**config.mk**
```make
export PLATFORM = ihp-sg13g2
export DESIGN_NAME = imem_uart_loader
export DESIGN_NICKNAME = d
export VERILOG_FILES = /design/src/rtl/imem_uart_loader.sv
export SDC_FILE = /design/constraint.sdc
export NUM_CORES = 1
export LEC_CHECK = 0
export BUFFER_PORTS_ARGS = -buffer_cell sg13g2_buf_4
export CORE_ASPECT_RATIO = 0.5
export CORE_MARGIN = 18
export CORE_UTILIZATION = 63
export CTS_CLUSTER_SIZE = 6
export DETAILED_ROUTE_END_ITERATION = 12
export PLACE_DENSITY = 0.9
export SYNTH_ARGS = -nofsm -noshare
export SYNTH_HDL_FRONTEND = slang
export SYNTH_SLANG_ARGS = --single-unit
```
**constraint.sdc**
```tcl
create_clock -name clk -period 2.7 [get_ports clk]
set_input_delay 0.27 -clock clk [delete_from_list [all_inputs] [get_ports clk]]
set_output_delay 0.27 -clock clk [all_outputs]
set_load 0.01 [all_outputs]
```
**src/rtl/imem_uart_loader.sv**
```systemverilog
// -----------------------------------------------------------------------------
// imem_uart_loader
//
// Writer side of the instruction memory. A program image arrives over an 8N1
// UART line as a frame:
//     0xA5, LEN (words), 4*LEN payload bytes, CSUM (XOR of payload bytes)
// Payload bytes are packed little-endian into 32-bit words and each finished
// word is written through a single-cycle write port. The CPU is held in reset
// (cpu_hold=1) until a complete, checksum-valid image has been loaded.
//
// Ports:
//   clk          system clock
//   rst          asynchronous, active-low reset
//   uart_rx      serial input, idles high, asynchronous to clk
//   imem_we      one-cycle write strobe per assembled word
//   imem_addr    byte address of the word being written (multiple of 4)
//   imem_wdata   word being written, first received byte in bits [7:0]
//   cpu_hold     1 = keep the CPU in reset
//   load_done    1 = image loaded and verified
//   load_err     1 = last frame rejected
//   words_loaded number of words written in the current frame
// -----------------------------------------------------------------------------
module imem_uart_loader #(
    parameter int CLKS_PER_BIT = 868,
    parameter int ADDR_W       = 8,
    parameter int MAX_WORDS    = 64
) (
    input  logic              clk,
    input  logic              rst,
    input  logic              uart_rx,
    output logic              imem_we,
    output logic [ADDR_W-1:0] imem_addr,
    output logic [31:0]       imem_wdata,
    output logic              cpu_hold,
    output logic              load_done,
    output logic              load_err,
    output logic [ADDR_W-2:0] words_loaded
);

    localparam int                WL_W      = ADDR_W - 1;
    localparam int                CNT_W     = $clog2(CLKS_PER_BIT);
    localparam logic [CNT_W-1:0]  BIT_LAST  = CNT_W'(CLKS_PER_BIT - 1);
    localparam logic [CNT_W-1:0]  HALF_LAST = CNT_W'(CLKS_PER_BIT / 2 - 1);
    localparam logic [7:0]        SYNC_BYTE = 8'hA5;
    localparam logic [7:0]        MAX_LEN   = 8'(MAX_WORDS);

    typedef enum logic [1:0] {
        RX_IDLE,
        RX_START,
        RX_DATA,
        RX_STOP
    } rx_state_t;

    typedef enum logic [2:0] {
        S_IDLE,
        S_LEN,
        S_DATA,
        S_CSUM,
        S_DONE,
        S_ERR
    } state_t;

    // ---------------- UART receiver ----------------
    logic             rx_meta_q, rx_sync_q, rx_prev_q;
    rx_state_t        rx_state_q, rx_state_d;
    logic [CNT_W-1:0] rx_cnt_q, rx_cnt_d;
    logic [2:0]       rx_bit_q, rx_bit_d;
    logic [7:0]       rx_shift_q, rx_shift_d;
    logic             rx_valid, rx_frame_err;
    logic [7:0]       rx_byte;

    // ---------------- frame FSM ----------------
    state_t            state_q, state_d;
    logic [WL_W-1:0]   len_q, len_d;
    logic [WL_W-1:0]   words_q, words_d;
    logic [WL_W-1:0]   words_inc;
    logic [1:0]        idx_q, idx_d;
    logic [23:0]       asm_q, asm_d;
    logic [7:0]        csum_q, csum_d;
    logic              we_q, we_d;
    logic [ADDR_W-1:0] addr_q, addr_d;
    logic [31:0]       wdata_q, wdata_d;
    logic              hold_q, hold_d;
    logic              done_q, done_d;
    logic              err_q, err_d;

    // Two-flop synchronizer plus one extra stage so a true falling edge
    // (high then low) can be told apart from a line that is simply still low,
    // e.g. right after a stop bit that was sent as 0.
    always_ff @(posedge clk or negedge rst) begin
        if (!rst) begin
            rx_meta_q <= 1'b1;
            rx_sync_q <= 1'b1;
            rx_prev_q <= 1'b1;
        end else begin
            rx_meta_q <= uart_rx;
            rx_sync_q <= rx_meta_q;
            rx_prev_q <= rx_sync_q;
        end
    end

    always_ff @(posedge clk or negedge rst) begin
        if (!rst) begin
            rx_state_q <= RX_IDLE;
            rx_cnt_q   <= '0;
            rx_bit_q   <= '0;
            rx_shift_q <= '0;
        end else begin
            rx_state_q <= rx_state_d;
            rx_cnt_q   <= rx_cnt_d;
            rx_bit_q   <= rx_bit_d;
            rx_shift_q <= rx_shift_d;
        end
    end

    // Receiver: start bit is re-checked at mid-bit so short glitches are
    // dropped; data bits enter at the MSB and shift right (LSB arrives first).
    // rx_valid / rx_frame_err are single-cycle strobes on the stop sample.
    always_comb begin
        rx_state_d   = rx_state_q;
        rx_cnt_d     = rx_cnt_q;
        rx_bit_d     = rx_bit_q;
        rx_shift_d   = rx_shift_q;
        rx_valid     = 1'b0;
        rx_frame_err = 1'b0;
        case (rx_state_q)
            RX_IDLE: begin
                rx_cnt_d = '0;
                if (rx_prev_q && !rx_sync_q) begin
                    rx_state_d = RX_START;
                end
            end
            RX_START: begin
                if (rx_cnt_q == HALF_LAST) begin
                    rx_cnt_d   = '0;
                    rx_bit_d   = '0;
                    rx_state_d = rx_sync_q ? RX_IDLE : RX_DATA;
                end else begin
                    rx_cnt_d = rx_cnt_q + CNT_W'(1);
                end
            end
            RX_DATA: begin
                if (rx_cnt_q == BIT_LAST) begin
                    rx_cnt_d   = '0;
                    rx_shift_d = {rx_sync_q, rx_shift_q[7:1]};
                    if (rx_bit_q == 3'd7) begin
                        rx_state_d = RX_STOP;
                    end else begin
                        rx_bit_d = rx_bit_q + 3'd1;
                    end
                end else begin
                    rx_cnt_d = rx_cnt_q + CNT_W'(1);
                end
            end
            RX_STOP: begin
                if (rx_cnt_q == BIT_LAST) begin
                    rx_cnt_d     = '0;
                    rx_state_d   = RX_IDLE;
                    rx_valid     = rx_sync_q;
                    rx_frame_err = !rx_sync_q;
                end else begin
                    rx_cnt_d = rx_cnt_q + CNT_W'(1);
                end
            end
            default: rx_state_d = RX_IDLE;
        endcase
    end

    assign rx_byte = rx_shift_q;

    always_ff @(posedge clk or negedge rst) begin
        if (!rst) begin
            state_q <= S_IDLE;
            len_q   <= '0;
            words_q <= '0;
            idx_q   <= '0;
            asm_q   <= '0;
            csum_q  <= '0;
            we_q    <= 1'b0;
            addr_q  <= '0;
            wdata_q <= '0;
            hold_q  <= 1'b1;
            done_q  <= 1'b0;
            err_q   <= 1'b0;
        end else begin
            state_q <= state_d;
            len_q   <= len_d;
            words_q <= words_d;
            idx_q   <= idx_d;
            asm_q   <= asm_d;
            csum_q  <= csum_d;
            we_q    <= we_d;
            addr_q  <= addr_d;
            wdata_q <= wdata_d;
            hold_q  <= hold_d;
            done_q  <= done_d;
            err_q   <= err_d;
        end
    end

    assign words_inc = words_q + WL_W'(1);

    // Frame parser. The write strobe, address, data and the word counter are
    // all registered together so the write cycle shows a consistent set.
    // Only lanes 0..2 are buffered; lane 3 goes straight from rx_byte.
    always_comb begin
        state_d = state_q;
        len_d   = len_q;
        words_d = words_q;
        idx_d   = idx_q;
        asm_d   = asm_q;
        csum_d  = csum_q;
        we_d    = 1'b0;
        addr_d  = addr_q;
        wdata_d = wdata_q;
        err_d   = err_q;
        done_d  = (state_q == S_DONE);
        hold_d  = (state_q != S_DONE);
        case (state_q)
            S_IDLE: begin
                if (rx_valid && rx_byte == SYNC_BYTE) begin
                    state_d = S_LEN;
                    err_d   = 1'b0;
                end
            end
            S_LEN: begin
                if (rx_valid) begin
                    if (rx_byte == 8'd0 || rx_byte > MAX_LEN) begin
                        state_d = S_ERR;
                    end else begin
                        len_d   = WL_W'(rx_byte);
                        words_d = '0;
                        idx_d   = '0;
                        csum_d  = '0;
                        state_d = S_DATA;
                    end
                end
            end
            S_DATA: begin
                if (rx_valid) begin
                    csum_d = csum_q ^ rx_byte;
                    idx_d  = idx_q + 2'd1;
                    case (idx_q)
                        2'd0: asm_d[7:0]   = rx_byte;
                        2'd1: asm_d[15:8]  = rx_byte;
                        2'd2: asm_d[23:16] = rx_byte;
                        default: begin
                            we_d    = 1'b1;
                            wdata_d = {rx_byte, asm_q};
                            addr_d  = ADDR_W'({words_q, 2'b00});
                            words_d = words_inc;
                            if (words_inc == len_q) begin
                                state_d = S_CSUM;
                            end
                        end
                    endcase
                end
            end
            S_CSUM: begin
                if (rx_valid) begin
                    state_d = (rx_byte == csum_q) ? S_DONE : S_ERR;
                end
            end
            S_DONE: begin
                state_d = S_DONE;
            end
            S_ERR: begin
                err_d = 1'b1;
                if (rx_valid && rx_byte == SYNC_BYTE) begin
                    state_d = S_LEN;
                    err_d   = 1'b0;
                end
            end
            default: state_d = S_IDLE;
        endcase
        // A broken stop bit aborts any frame in progress; before a frame
        // starts it is just line noise, and once loaded the UART is ignored.
        if (rx_frame_err && state_q != S_IDLE && state_q != S_DONE) begin
            state_d = S_ERR;
        end
    end

    assign imem_we      = we_q;
    assign imem_addr    = addr_q;
    assign imem_wdata   = wdata_q;
    assign cpu_hold     = hold_q;
    assign load_done    = done_q;
    assign load_err     = err_q;
    assign words_loaded = words_q;

endmodule

```
Word level (Yosys, flattened, before mapping)
Index checks and enable logic that the tools add are counted.
{"block": "word_totals", "ff_bits": 119, "inputBits": 3, "wordCells": 139}
{"block": "op_classes", "n_addsub": 4, "n_lt_le_gt_ge": 1, "eq_ne": 34, "muxes": 47, "bitwise_logic": 3, "reduce_logical": 29}
{"operator": "$mux 3", "n": 11}
{"operator": "$pmux 10 s3", "n": 1}
{"operator": "$mux 7", "n": 4}
{"operator": "$mux 8", "n": 3}
{"operator": "$ne 2x2->1 const B", "n": 11}
{"operator": "$mux 10", "n": 2}
{"operator": "$mux 2", "n": 9}
{"operator": "$ne 3x3->1 const B", "n": 6}
{"operator": "$pmux 8 s2", "n": 1}
{"operator": "$pmux 3 s5", "n": 1}
{"operator": "$reduce_and 3->1", "n": 5}
{"operator": "$pmux 7 s2", "n": 1}
{"operator": "$add 10x1->10 const B", "n": 1}
{"operator": "$eq 10x10->1 const B", "n": 1}
{"operator": "$eq 10x9->1 const B", "n": 1}
{"operator": "$mux 1", "n": 10}
{"operator": "$reduce_and 5->1", "n": 2}
{"operator": "$eq 3x3->1 const B", "n": 3}
{"operator": "$eq 8x8->1", "n": 1}
{"operator": "$eq 8x8->1 const B", "n": 1}
{"operator": "$gt 8x7->1 const B", "n": 1}
{"operator": "$logic_not 8->1", "n": 1}
{"operator": "$pmux 2 s4", "n": 1}
{"operator": "$reduce_and 4->1", "n": 2}
{"operator": "other kinds (25)", "n": 38}

Longest topological paths before layout
Gate-level depths: netlist of run 1.
{"block": "depth", "word_depth": 7, "depth_mapped": 10}

Worst setup path after synthesis of run 1
No wires, ideal clock.
{"block": "synth_path", "path_kind": "register to register", "start": "register words_q[3] (netlist: words_loaded[3])", "end": "register state_q[0]", "t_arrival_ns": 1.341, "t_required_ns": 2.578, "setup_slack_ns": 1.237, "stages_incl_launch_ff": 8, "synth_period_minus_slack_ns": 1.463, "cell_sequence": "dfrbpq_1 > buf_8 > nand4_1 > nor4_1 > nor4_1 > or4_1 > a221oi_1 > mux2_1"}
{"block": "synth_via", "elab_chain_cells": 4}
{"item": "start: declaration", "line_no": "75", "rtl": "logic [WL_W-1:0] words_q, words_d;"}
{"item": "start signal: assignment", "line_no": "188", "rtl": "words_q <= words_d;"}
{"item": "$add 7x1->7", "line_no": "201", "rtl": "assign words_inc = words_q + WL_W'(1);"}
{"item": "$eq 7x7->1", "line_no": "252", "rtl": "if (words_inc == len_q) begin"}
{"item": "$ne 3x3->1 (no source line)"}
{"item": "$reduce_and 6->1 (no source line)"}
{"item": "end signal: assignment", "line_no": "186", "rtl": "state_q <= state_d;"}
{"item": "end: declaration", "line_no": "73", "rtl": "state_t state_q, state_d;"}
Every way passes these cells.
A chain may end at the register's enable or synchronous reset.

Final worst setup path of run 1
{"block": "layout_path", "start": "register rx_cnt_q[5]", "end": "register wdata_q[19] (netlist: imem_wdata[19])"}
{"block": "layout_via", "elab_chain_cells": 4}
{"item": "start: declaration", "line_no": "66", "rtl": "logic [CNT_W-1:0] rx_cnt_q, rx_cnt_d;"}
{"item": "start signal: assignment", "line_no": "110", "rtl": "rx_cnt_q <= rx_cnt_d;"}
{"item": "$eq 10x10->1", "line_no": "156", "rtl": "if (rx_cnt_q == BIT_LAST) begin"}
{"item": "$mux 1", "line_no": "156"}
{"item": "$mux 1", "line_no": "126", "rtl": "case (rx_state_q)"}
{"item": "$reduce_and 3->1 (no source line)"}
{"item": "end signal: assignment", "line_no": "194", "rtl": "wdata_q <= wdata_d;"}
{"item": "end: declaration", "line_no": "82", "rtl": "logic [31:0] wdata_q, wdata_d;"}
Every way passes these cells.

==> results of run 1 <==
-- cells in the final DEF (no fill, tap or decap), types with 2 or more instances in the layout --
cell      netlist  final
nor4_1          8      8
a22oi_1         4      4
mux2_1         77     77
dfrbpq_1      119    119
nand4_1         9      9
xnor2_1        10     10
nand3b_1        3      3
nand2_1        32     32
a21o_1          5      5
buf_4           1     51
nand3_1         9      9
inv_1          14     23
nand2b_1        6      6
buf_16          0     16
a21oi_1        14     14
nand2_2         2      2
xor2_1         12     12
tielo           1      2
and4_1          5      5
buf_8           5     33
buf_1          21     46
and2_1         11     11
nor2_1         43     43
or2_1           3      3
a221oi_1        4      4
and3_1          2      2
o21ai_1        42     42
nor2b_1         8      8
nor3_1         12     12
-- per-stage QoR --
step                      hold WS [ps]  worst slack, ps
after detailed placement           187              803
after global routing              5.29              492
final                             30.5              616
after CTS                         14.2              683
after floorplan                    184             1240
after global placement             190              916
-- state kept, by name, summed over array words and instances, names as in the netlist, 3 cells and up --
name,flops
state_q,3
csum_q,8
rx_byte,8
len_q,7
imem_addr,6
imem_wdata,32
rx_bit_q,3
asm_q,24
rx_cnt_q,10
words_loaded,7
-- routing by layer --
layer / global-route usage, % / up-vias
Metal5: 0.236 / -
Metal4: 0.959 / 14
Metal3: 15.6 / 304
Metal2: 29.9 / 2205
Metal1: - / 2039
-- worst max-delay path: stages (launching register included) --
cell and delay [ps]:
dfrbpq_1 200, nor2b_1 130, and4_1 230, nand2_1 130
nor2_2 200, nand2_1 140, inv_1 230, buf_1 260
buf_2 230, mux2_1 200
-- worst paths after layout --
path / start / to / slack [ps] / cells after the start
max in group asynchronous: rst / rx_byte[1] / 1800 / 4
min in group asynchronous: rst / words_loaded[5] / 110 / 1
worst min-delay path: uart_rx / rx_meta_q / 30 / 2
worst max register to register: rx_cnt_q[5] / imem_wdata[19] / 620 / 9
worst max-delay path: rx_cnt_q[5] / imem_wdata[19] / 620 / 9
worst min register to register: rx_meta_q / rx_sync_q / 190 / 0
-- cells by family (layout without fill, tap and decap cells) --
group | count (synthesis) | after routing
DFF | 119 | 119
buffers and inverters | 55 | 171
muxes | 77 | 77
other | 1 | 2
xor gates and xnor gates | 22 | 22
and+or+nand+nor | 156 | 156
AOI/OAI and AO/OA | 69 | 69
-- report_power, final --
group | total, mW | switching (mW) | internal [mW]
combinational | 0.148 | 0.102 | 0.0457
sequential | 2.45 | 0.0262 | 2.43
clock | 2.50 | 0.734 | 1.76
-- area by class of cell --
cell class	instances	area (sq um)	area share [%]
clock buffers	49	1500	12.2
clock inverters	9	49.0	0.397
inverters	15	83.5	0.677
multi-input cells	324	3760	30.5
flip-flops and latches	119	5830	47.3
tie cells	2	14.5	0.118
repair buffers	98	1080	8.79
==> summary.md, run 1 <==
| Metric | Value |
|---|---|
| Outcome | finished, violations left |
| Violated checks | max-fanout violations |
| Largest family of logic cells by synthesized area | multiplexers |
| Max-Cap Viols | 0 |
| Max-fanout violation count | 1 |
| RSZ-0062 raised after global routing | false |
| Final clock skew | 12.5 ps |
| Core Area | 15500 sq um |
| Initial antenna violation count | 0 |
| Final Hold Fails | 0 |
| TritonCTS Buffers | 49 |
| XOR/XNOR share of the synthesized area | between 3 and 4% |
| Leakage | about 340 nW |
| ANT nets after route | 0 |
| Peak VDD IR | 4.91 mV |
| Synth cell count leaders | dfrbpq_1, mux2_1, nor2_1 |
| Critical path endpoint category | register |
| Required @ worst endpoint | about 2900 ps |
| DRC Markers | 0 |
| Wl on Metal2 | between 10000 and 15000 um |
| Initial Util | about two thirds |
| CP Max Fanout | 8 |
| Die Ht | ~130 um |
| Tap cell count | 0 |
| Pwr Total | approximately 5 mW |
| Crit path time final | ~2100 ps |
| Pins Over Slew Limit | 0 |
| Die X | approximately 210 um |
| Post-route setup TNS | 0 ps |
| DR top layer | Metal5 |
| Placed Area | 10800 sq um |
| Crit path launch type | register |
| Yosys reg bits | between 100 and 150 |
| Register area share after synthesis | between 50 and 60% |
| YS warnings | 1 |
| Routability cong. | ~0.45 |
| Metal4 wire length | 1910 um |
| CTS tree | built |
| GR Util All Layers | about 11% |
| Grt total ovfl | 0 |
| Post-route cell area | between 10000 and 15000 sq um |
| Crit path DAT | 2320 ps |
| Vias in the first global route | between 4000 and 5000 |
| CTS Sinks | between 100 and 150 |
| Share of layout cells above drive strength 1 | around 17% |
| Initial DRC count | roughly 400 |
| Routed vias | between 4000 and 5000 |
| Post-synth top area share | between 50% and 60% |
| Fin cells | 616 |
| Max Root-Sink Buffers | 3 |
| Power Dens Cells | between 400 and 500 nW/um^2 |
| Fmax | ~480 MHz |
| Detailed Place HPWL | ~12000 um |
| Synth cell types | 33 |
| I/O pin cnt | 54 |
| H-tree depth | 5 |
| Final setup viols | 0 |
| Number of diodes | 0 |
| Drt wl/cell | 36.1 um |
| Fillers | roughly 430 |
| Synth top area cells | dfrbpq_1, mux2_1, o21ai_1 |
| Largest net degree at the start of global routing | 17 |
| First-pass GRT wire length | roughly 34000 um |
| Clk slew on worst S/H paths | approximately 20 ps |
| Nets | 612 |
| Compound-gate portion of the synthesized area | between 6 and 7% |
| Final period util | between 70% and 80% |
| Row cnt | 23 |
| Count leader, synth | dfrbpq_1 |
| Die area | approximately 27000 sq um |
| Synthesized area | roughly 10000 sq um |
| Syn Inst Count | approximately 500 |
| Post-cts gate resize count | 0 |
| Slew margin rel. | a little under 80% |
| Root buffer cell | buf_8 |
| Metal3 WL | just under 9000 um |
| Main synth FF type | dfrbpq_1 |
| Synth area leader | dfrbpq_1 |
| Critical path class | reg2reg |
| Simple-gate area share of the yosys netlist | 13.6% |
| Layout Utilization | about four fifths |
| Hold Buf Count CTS | 0 |
| Port-buffer cells | 51 |
| Synthesis-to-finish area growth | 22.2% |
| Placed cells | ~560 |
| Total Wirelength | 22200 um |
| Worst hold path type | in2reg |
| Clock Latency Late Sink | about 370 ps |
| Post-CTS Repair Setup Buffers | 0 |
| First-pass DRT Iterations | 5 |
| Post-synthesis average cell area | about 20 sq um |
| Slew @ Worst Pin | 559 ps |
| Multiplexer area fraction after synthesis | between 10% and 20% |
| Vias/cell | 7.41 |
Note: power is estimated with default switching activity, not from simulation.
==> run 2, diff against run 1 <==
ABC_AREA = 1   (was unset)
CORE_UTILIZATION = 58   (was 63)
PLACE_DENSITY = 0.84   (was 0.9)
clock period = 2.1 ns   (was 2.7 ns; I/O delays follow)
==> run 2 against run 1 <==
The run still ends with max-fanout violations unresolved. Global-route usage down 2.4 points. Utilization down 3.7 points. Design area down 2.8%. Non-clock buffer count down 6. Sequential power up 29%. Critical path depth up 3. Synthesized cell count up 9.2%. Combinational power up 28%. Worst setup slack worse by 330 ps. Clock power up 27%. Wire length down 20%. First-iteration DRC count down 40%. Largest power group is now sequential cells. Highest routed layer is now Metal4.
==> summary.md, run 2 <==
| Metric | Value |
|---|---|
| Critical path class | reg2reg |
| Hold Buf Count CTS | 1 |
| Routed vias | between 4000 and 5000 |
| Post-synth top area share | between 60 and 70% |
| Share of layout cells above drive strength 1 | 17.1% |
| Metal3 Resource Use GR | 13.0% |
| I/O pin cnt | between 50 and 60 |
| Die Ht | roughly 130 um |
| TritonCTS Buffers | around 50 |
| Peak VDD IR | a little over 6 mV |
| Die X | 218 um |
| Synth top area cells | dfrbpq_1, nand2_1, o21ai_1 |
| Post-CTS Repair Setup Buffers | 0 |
| Power Dens Cells | about 540 nW/um^2 |
| Initial DRC count | 239 |
| Most frequent cells in the layout | dfrbpq_1, nand2_1, o21ai_1 |
| Fmax | 552 MHz |
| Worst r2r path cells | 12 |
| Number of diodes | 0 |
| Gr busiest metal | Metal2 |
| Row cnt | 23 |
| CTS tree | built |
| Synth cell types | 29 |
| Post-cts gate resize count | 0 |
| Violated checks | max-fanout violations |
| Post-synthesis average cell area | 17.7 sq um |
| Largest register FFs | 32 |
| First-pass DRT Iterations | 4 |
| Final setup viols | 0 |
| Worst hold path type | in2async |
| Worst reg2reg setup slack | around 290 ps |
| Core Area | roughly 16000 sq um |
| Clock share of power | between 40% and 50% |
| Root buffer cell | buf_8 |
| Crit path launch type | register |
| CTS Sinks | 119 |
| Sw power | between 1 and 1.5 mW |
| First-pass GRT wire length | 28400 um |
| CP dominant cell by count | nand2_2 |
| Largest net degree at the start of global routing | 17 |
| Pre-CTS setup slack | 349 ps |
| Slew @ Worst Pin | a little over 300 ps |
| Count leader, synth | dfrbpq_1 |
| Total Wirelength | 17800 um |
| Synth cell count leaders | dfrbpq_1, nand2_1, o21ai_1 |
| CP Max Fanout | 8 |
| Synth area leader | dfrbpq_1 |
| Critical path's largest stage delay | around 210 ps |
| Yosys reg bits | approximately 120 |
| RR Endpoint | imem_wdata[4] |
| DRC Markers | 0 |
| Max Root-Sink Buffers | 3 |
| H-tree depth | 5 |
| Grt total ovfl | 0 |
| Die area | roughly 28000 sq um |
| Syn Inst Count | approximately 550 |
| Comb pwr share | 2.9% |
| Cell internal pwr | between 5 and 6 mW |
| Required @ worst endpoint | about 2300 ps |
| Worst Path Buf+Inv | 3 |
| Seq pwr share | 48.6% |
| Max-fanout violation count | 1 |
| Post-route setup TNS | 0 ps |
| Clk slew on worst S/H paths | roughly 20 ps |
| Outcome | finished, violations left |
| Port-buffer cells | just over 50 |
| Vias in the first global route | 4280 |
| YS warnings | 1 |
| Commonest non-fill, non-tap cell in the layout | dfrbpq_1 |
| Slew margin rel. | 87.9% |
| Critical Path Stages | 12 |
| GRT Metal2 Usage | approximately a quarter |
| Vias/cell | approximately 6.3 |
| Switching share of power | 16.3% |
| Pwr Total | between 6 and 7 mW |
| Final clock skew | 8.41 ps |
| Crit path time final | approximately 1800 ps |
| Layout Utilization | 75.7% |
| Crit path DAT | around 2100 ps |
| Detailed Place HPWL | 11600 um |
| Synthesized area | between 9000 and 10000 sq um |
| Main synth FF type | dfrbpq_1 |
| Pins Over Slew Limit | 0 |
| Final period util | between 80% and 90% |
| Register area share after synthesis | between 60% and 70% |
| Drt wl/cell | ~27 um |
| CP max stage cell | dfrbpq_1 |
| Tap cell count | 0 |
| Initial antenna violation count | 0 |
| Reg2Reg Launch Point | rx_cnt_q[0] |
| Initial Util | roughly 61% |
| Final setup margin | between 200 and 300 ps |
| Leakage | ~350 nW |
| Critical path endpoint category | register |
| RSZ-0062 raised after global routing | false |
| Worst path cell trace | nand2_2 > inv_2 > nand3_1 > nor3_2 > nand3_1 > nor2_2 > nand2_2 > nor2_2 > nand2_2 > buf_2 > buf_1 > mux2_1 |
| Delay-heaviest family, CP | simple AND/OR/NAND/NOR gates |
| GR Util All Layers | under 10% |
| Max-Cap Viols | 0 |
| Final Hold Fails | 0 |
| Nets | about 670 |
| Routability cong. | roughly 0.47 |
| ANT nets after route | 0 |
| Clock Latency Late Sink | ~360 ps |
| Metal4 usage | less than 1% |
| Synthesis-to-finish area growth | 24.1% |
## run 2: through the flow
step	hold slack [ps]	area [sq um]	std cells
global placement	185	10400	613
floorplan	184	9660	546
finish	63.4	12000	672
CTS	62.9	12000	672
global route	57.5	12000	672
detailed placement	189	10400	613
## run 2: layout make-up
class	instances	area, sq um
tie cells	2	14.5
flip-flops and latches	119	5830
multi-input cells	347	3220
clock inverters	9	49.0
inverters	54	301
repair buffers	92	1060
clock buffers	49	1500
fillers	587	3840
## run 2: kinds of logic after synthesis
logic type      Yosys count  synth area share, %
simple gates            221                 18.5
flops                   119                 60.4
compound gates           89                 8.42
buf+inv                  78                 6.15
mux                      24                 4.51
xor+xnor                 13                 1.95
other cells               1               0.0752
## run 2: worst max path at each step
stage / startpoint / end / slack (ps)
global route: rx_cnt_q[0] / imem_wdata[4] / 160
detailed placement: rx_cnt_q[0] / imem_wdata[3] / 350
global placement: rx_cnt_q[0] / imem_wdata[10] / 410
CTS: rx_cnt_q[0] / imem_wdata[4] / 320
finish: rx_cnt_q[0] / imem_wdata[4] / 290
floorplan: rx_cnt_q[0] / imem_wdata[10] / 740
## run 2: layer usage
| layer | share of wire [%] | wire, um |
|---|---|---|
| Metal2 | 56 | 9900 |
| Metal5 | 0 | 0 |
| Metal4 | 3.5 | 618 |
| Metal3 | 41 | 7310 |
## run 2: worst register-to-register path: stages (launching register included)
cell and delay, ps:
dfrbpq_1 210, nand2_2 90, inv_2 50, nand3_1 80, nor3_2 140, nand3_1 120
nor2_2 120, nand2_2 110, nor2_2 110, nand2_2 150, buf_2 150, buf_1 170
mux2_1 170
## run 2: power by group through the flow
stage / Combinational, mW / Sequential (mW) / Clock (mW)
6_report: 0.189 / 3.17 / 3.17
5_1_grt: 0.215 / 3.17 / 3.30
4_1_cts: 0.189 / 3.17 / 3.17
3_5_place_dp: 0.186 / 3.19 / 0
2_1_floorplan: 0.135 / 3.17 / 0
3_3_place_gp: 0.180 / 3.19 / 0
==> run 3, diff against run 2 <==
CORE_ASPECT_RATIO = unset   (was 0.5)
GPL_ROUTABILITY_DRIVEN = 0   (was unset)
==> run 3 against run 2 <==
The run still ends with max-fanout violations unresolved. Via count is 1.1% lower. Sequential share of layout area is 2.7 points higher. Largest cell class unchanged. Clock-buffer cell count did not move. Clock power fell by 42%. Combinational power is 3% higher. Maximum frequency rose by 0.63%. Worst hold slack improved by 130 ps. Power decreased by 21%. Sequential cell count did not move.
==> summary.md, run 3 (synthesis results as in run 2) <==
| Metric | Value |
|---|---|
| Post-route cell area | 11400 sq um |
| Clock share of power | between 30% and 40% |
| Post-route setup TNS | 0 ps |
| Max-Cap Viols | 0 |
| Port-buffer cells | between 50 and 60 |
| Largest net degree at the start of global routing | 17 |
| Total Wirelength | 17200 um |
| Pre-CTS setup slack | between 300 and 400 ps |
| Nets | between 600 and 700 |
| Leakage | approximately 380 nW |
| Min-Delay Path Depth | 0 |
| Share of layout cells above drive strength 1 | between 10% and 20% |
| Initial antenna violation count | 0 |
| Placed Area | around 10000 sq um |
| Clk slew on worst S/H paths | around 40 ps |
| Worst hold path type | reg2reg |
| Hold WS | roughly 200 ps |
| Cell internal pwr | 4.33 mW |
| Clock Latency Late Sink | around 420 ps |
| Crit path launch type | register |
| Grt total ovfl | 0 |
| DRC Markers | 0 |
| Switching share of power | between 10% and 20% |
| Number of diodes | 0 |
| Required @ worst endpoint | 2390 ps |
| Pwr Total | around 5.2 mW |
| Peak VDD IR | between 7 and 8 mV |
| Max-fanout violation count | 1 |
| First-pass DRT Iterations | 4 |
| I/O pin cnt | between 50 and 60 |
| Final Hold Fails | 0 |
| Area of the multi-input gates | 3220 sq um |
| Die Ht | about 170 um |
| Synthesis-to-finish area growth | 17.7% |
| Drt wl/cell | roughly 25 um |
| Vias in the first global route | between 4000 and 5000 |
| Fillers | about 700 |
| TritonCTS Buffers | ~50 |
| CTS tree | built |
| First-pass GRT wire length | approximately 27000 um |
| Final setup margin | 299 ps |
| Worst path cell trace | inv_1 > nand4_1 > a21oi_1 > o21ai_1 > nor2b_1 > nor2_1 > nor2b_1 > nand2_1 > buf_1 > o21ai_1 |
| Register area | 5830 sq um |
| Root buffer cell | buf_4 |
| Final period util | a little under nine tenths |
| Final clock skew | just under 10 ps |
| Initial Util | about three fifths |
| Most frequent cells in the layout | dfrbpq_1, nand2_1, buf_4 |
| CP max stage cell | nand2_1 |
| Die X | approximately 170 um |
| Critical path's largest stage delay | roughly 230 ps |
| Critical path class | reg2reg |
| Tap cell count | 0 |
| CTS Sinks | ~120 |
| Violated checks | max-fanout violations |
| Pins Over Slew Limit | 0 |
| Slew @ Worst Pin | about 350 ps |
| Die area | ~27000 sq um |
| Largest register FFs | 32 |
| Sw power | 851 uW |
| Seq pwr share | between 60% and 70% |
| Max Root-Sink Buffers | 3 |
| Fmax | 555 MHz |
| Row cnt | 33 |
| Core Area | around 16000 sq um |
| Power Dens Cells | between 400 and 500 nW/um^2 |
| ANT nets after route | 0 |
| Worst reg2reg setup slack | 300 ps |
| Crit path DAT | 2100 ps |
| Vias/cell | about 6.2 |
| Routed vias | between 4000 and 5000 |
| Comb pwr share | 3.8% |
| Commonest non-fill, non-tap cell in the layout | dfrbpq_1 |
| RSZ-0062 raised after global routing | false |
| CP Max Fanout | 8 |
| H-tree depth | 5 |
| Outcome | finished, violations left |
| Worst r2r path cells | 10 |
| Slew margin rel. | 86.1% |
| Critical path endpoint category | register |
| Crit path time final | between 1500 and 2000 ps |
| Final setup viols | 0 |
| GR Util All Layers | a little under 9% |
| Post-CTS Repair Setup Buffers | 0 |
| Initial DRC count | 310 |
| Detailed Place HPWL | between 10000 and 15000 um |
==> run 3: power by group through the flow <==
stage / sequential (mW) / combinational (mW) / clock (mW)
floorplan: 3.17 / 0.135 / 0
global placement: 3.19 / 0.176 / 0
detailed placement: 3.19 / 0.183 / 0
CTS: 3.16 / 0.192 / 1.83
global route: 3.16 / 0.218 / 1.95
finish: 3.16 / 0.195 / 1.83
==> run 3: final timing paths <==
kind,from,to
worst max register to register,rx_byte[2],words_loaded[5]
worst min register to register,rx_meta_q,rx_sync_q
worst min-delay path,rx_meta_q,rx_sync_q
worst max-delay path,rx_byte[2],words_loaded[5]
min in group asynchronous,rst,words_loaded[4]
max in group asynchronous,rst,asm_q[20]
==> run 3: worst max-delay path: cells and delay by family, from the launching register on <==
kind | cells | cell delay [ps]
and+or+nand+nor | 5 | 770
AOI/OAI and AO/OA | 3 | 310
DFF | 1 | 210
buffers and inverters | 2 | 390
==> run 3: what timing repair did <==
| item | CTS | global route |
|---|---|---|
| endpoints found under the hold margin | 4 | 0 |
| hold buffers | 2 | 0 |
| setup endpoints to repair | 0 | 0 |
| resized for setup | 0 | 0 |
==> run 3: layer usage <==
layer	up-vias	wire length [um]	share of wire (%)	GRT usage [%]
Metal1	2142	-	-	-
Metal2	1938	9460	55	23.0
Metal3	87	7230	42	13.1
Metal4	0	468	2.7	0.0337
Metal5	-	0	0	0
==> run 3: metrics by stage <==
stage | utilization, % | instances
global route | 70.8 | 675
global placement | 64.9 | 615
CTS | 70.8 | 675
finish | 70.8 | 675
floorplan | - | 546
detailed placement | 64.9 | 615
==> run 3: cell type report <==
class / instances / share of cell area (%)
flip-flops and latches: 119 / 51.3
multi-input cells: 347 / 28.4
repair buffers: 95 / 9.54
clock buffers: 49 / 7.54
inverters: 54 / 2.65
clock inverters: 9 / 0.431
tie cells: 2 / 0.128
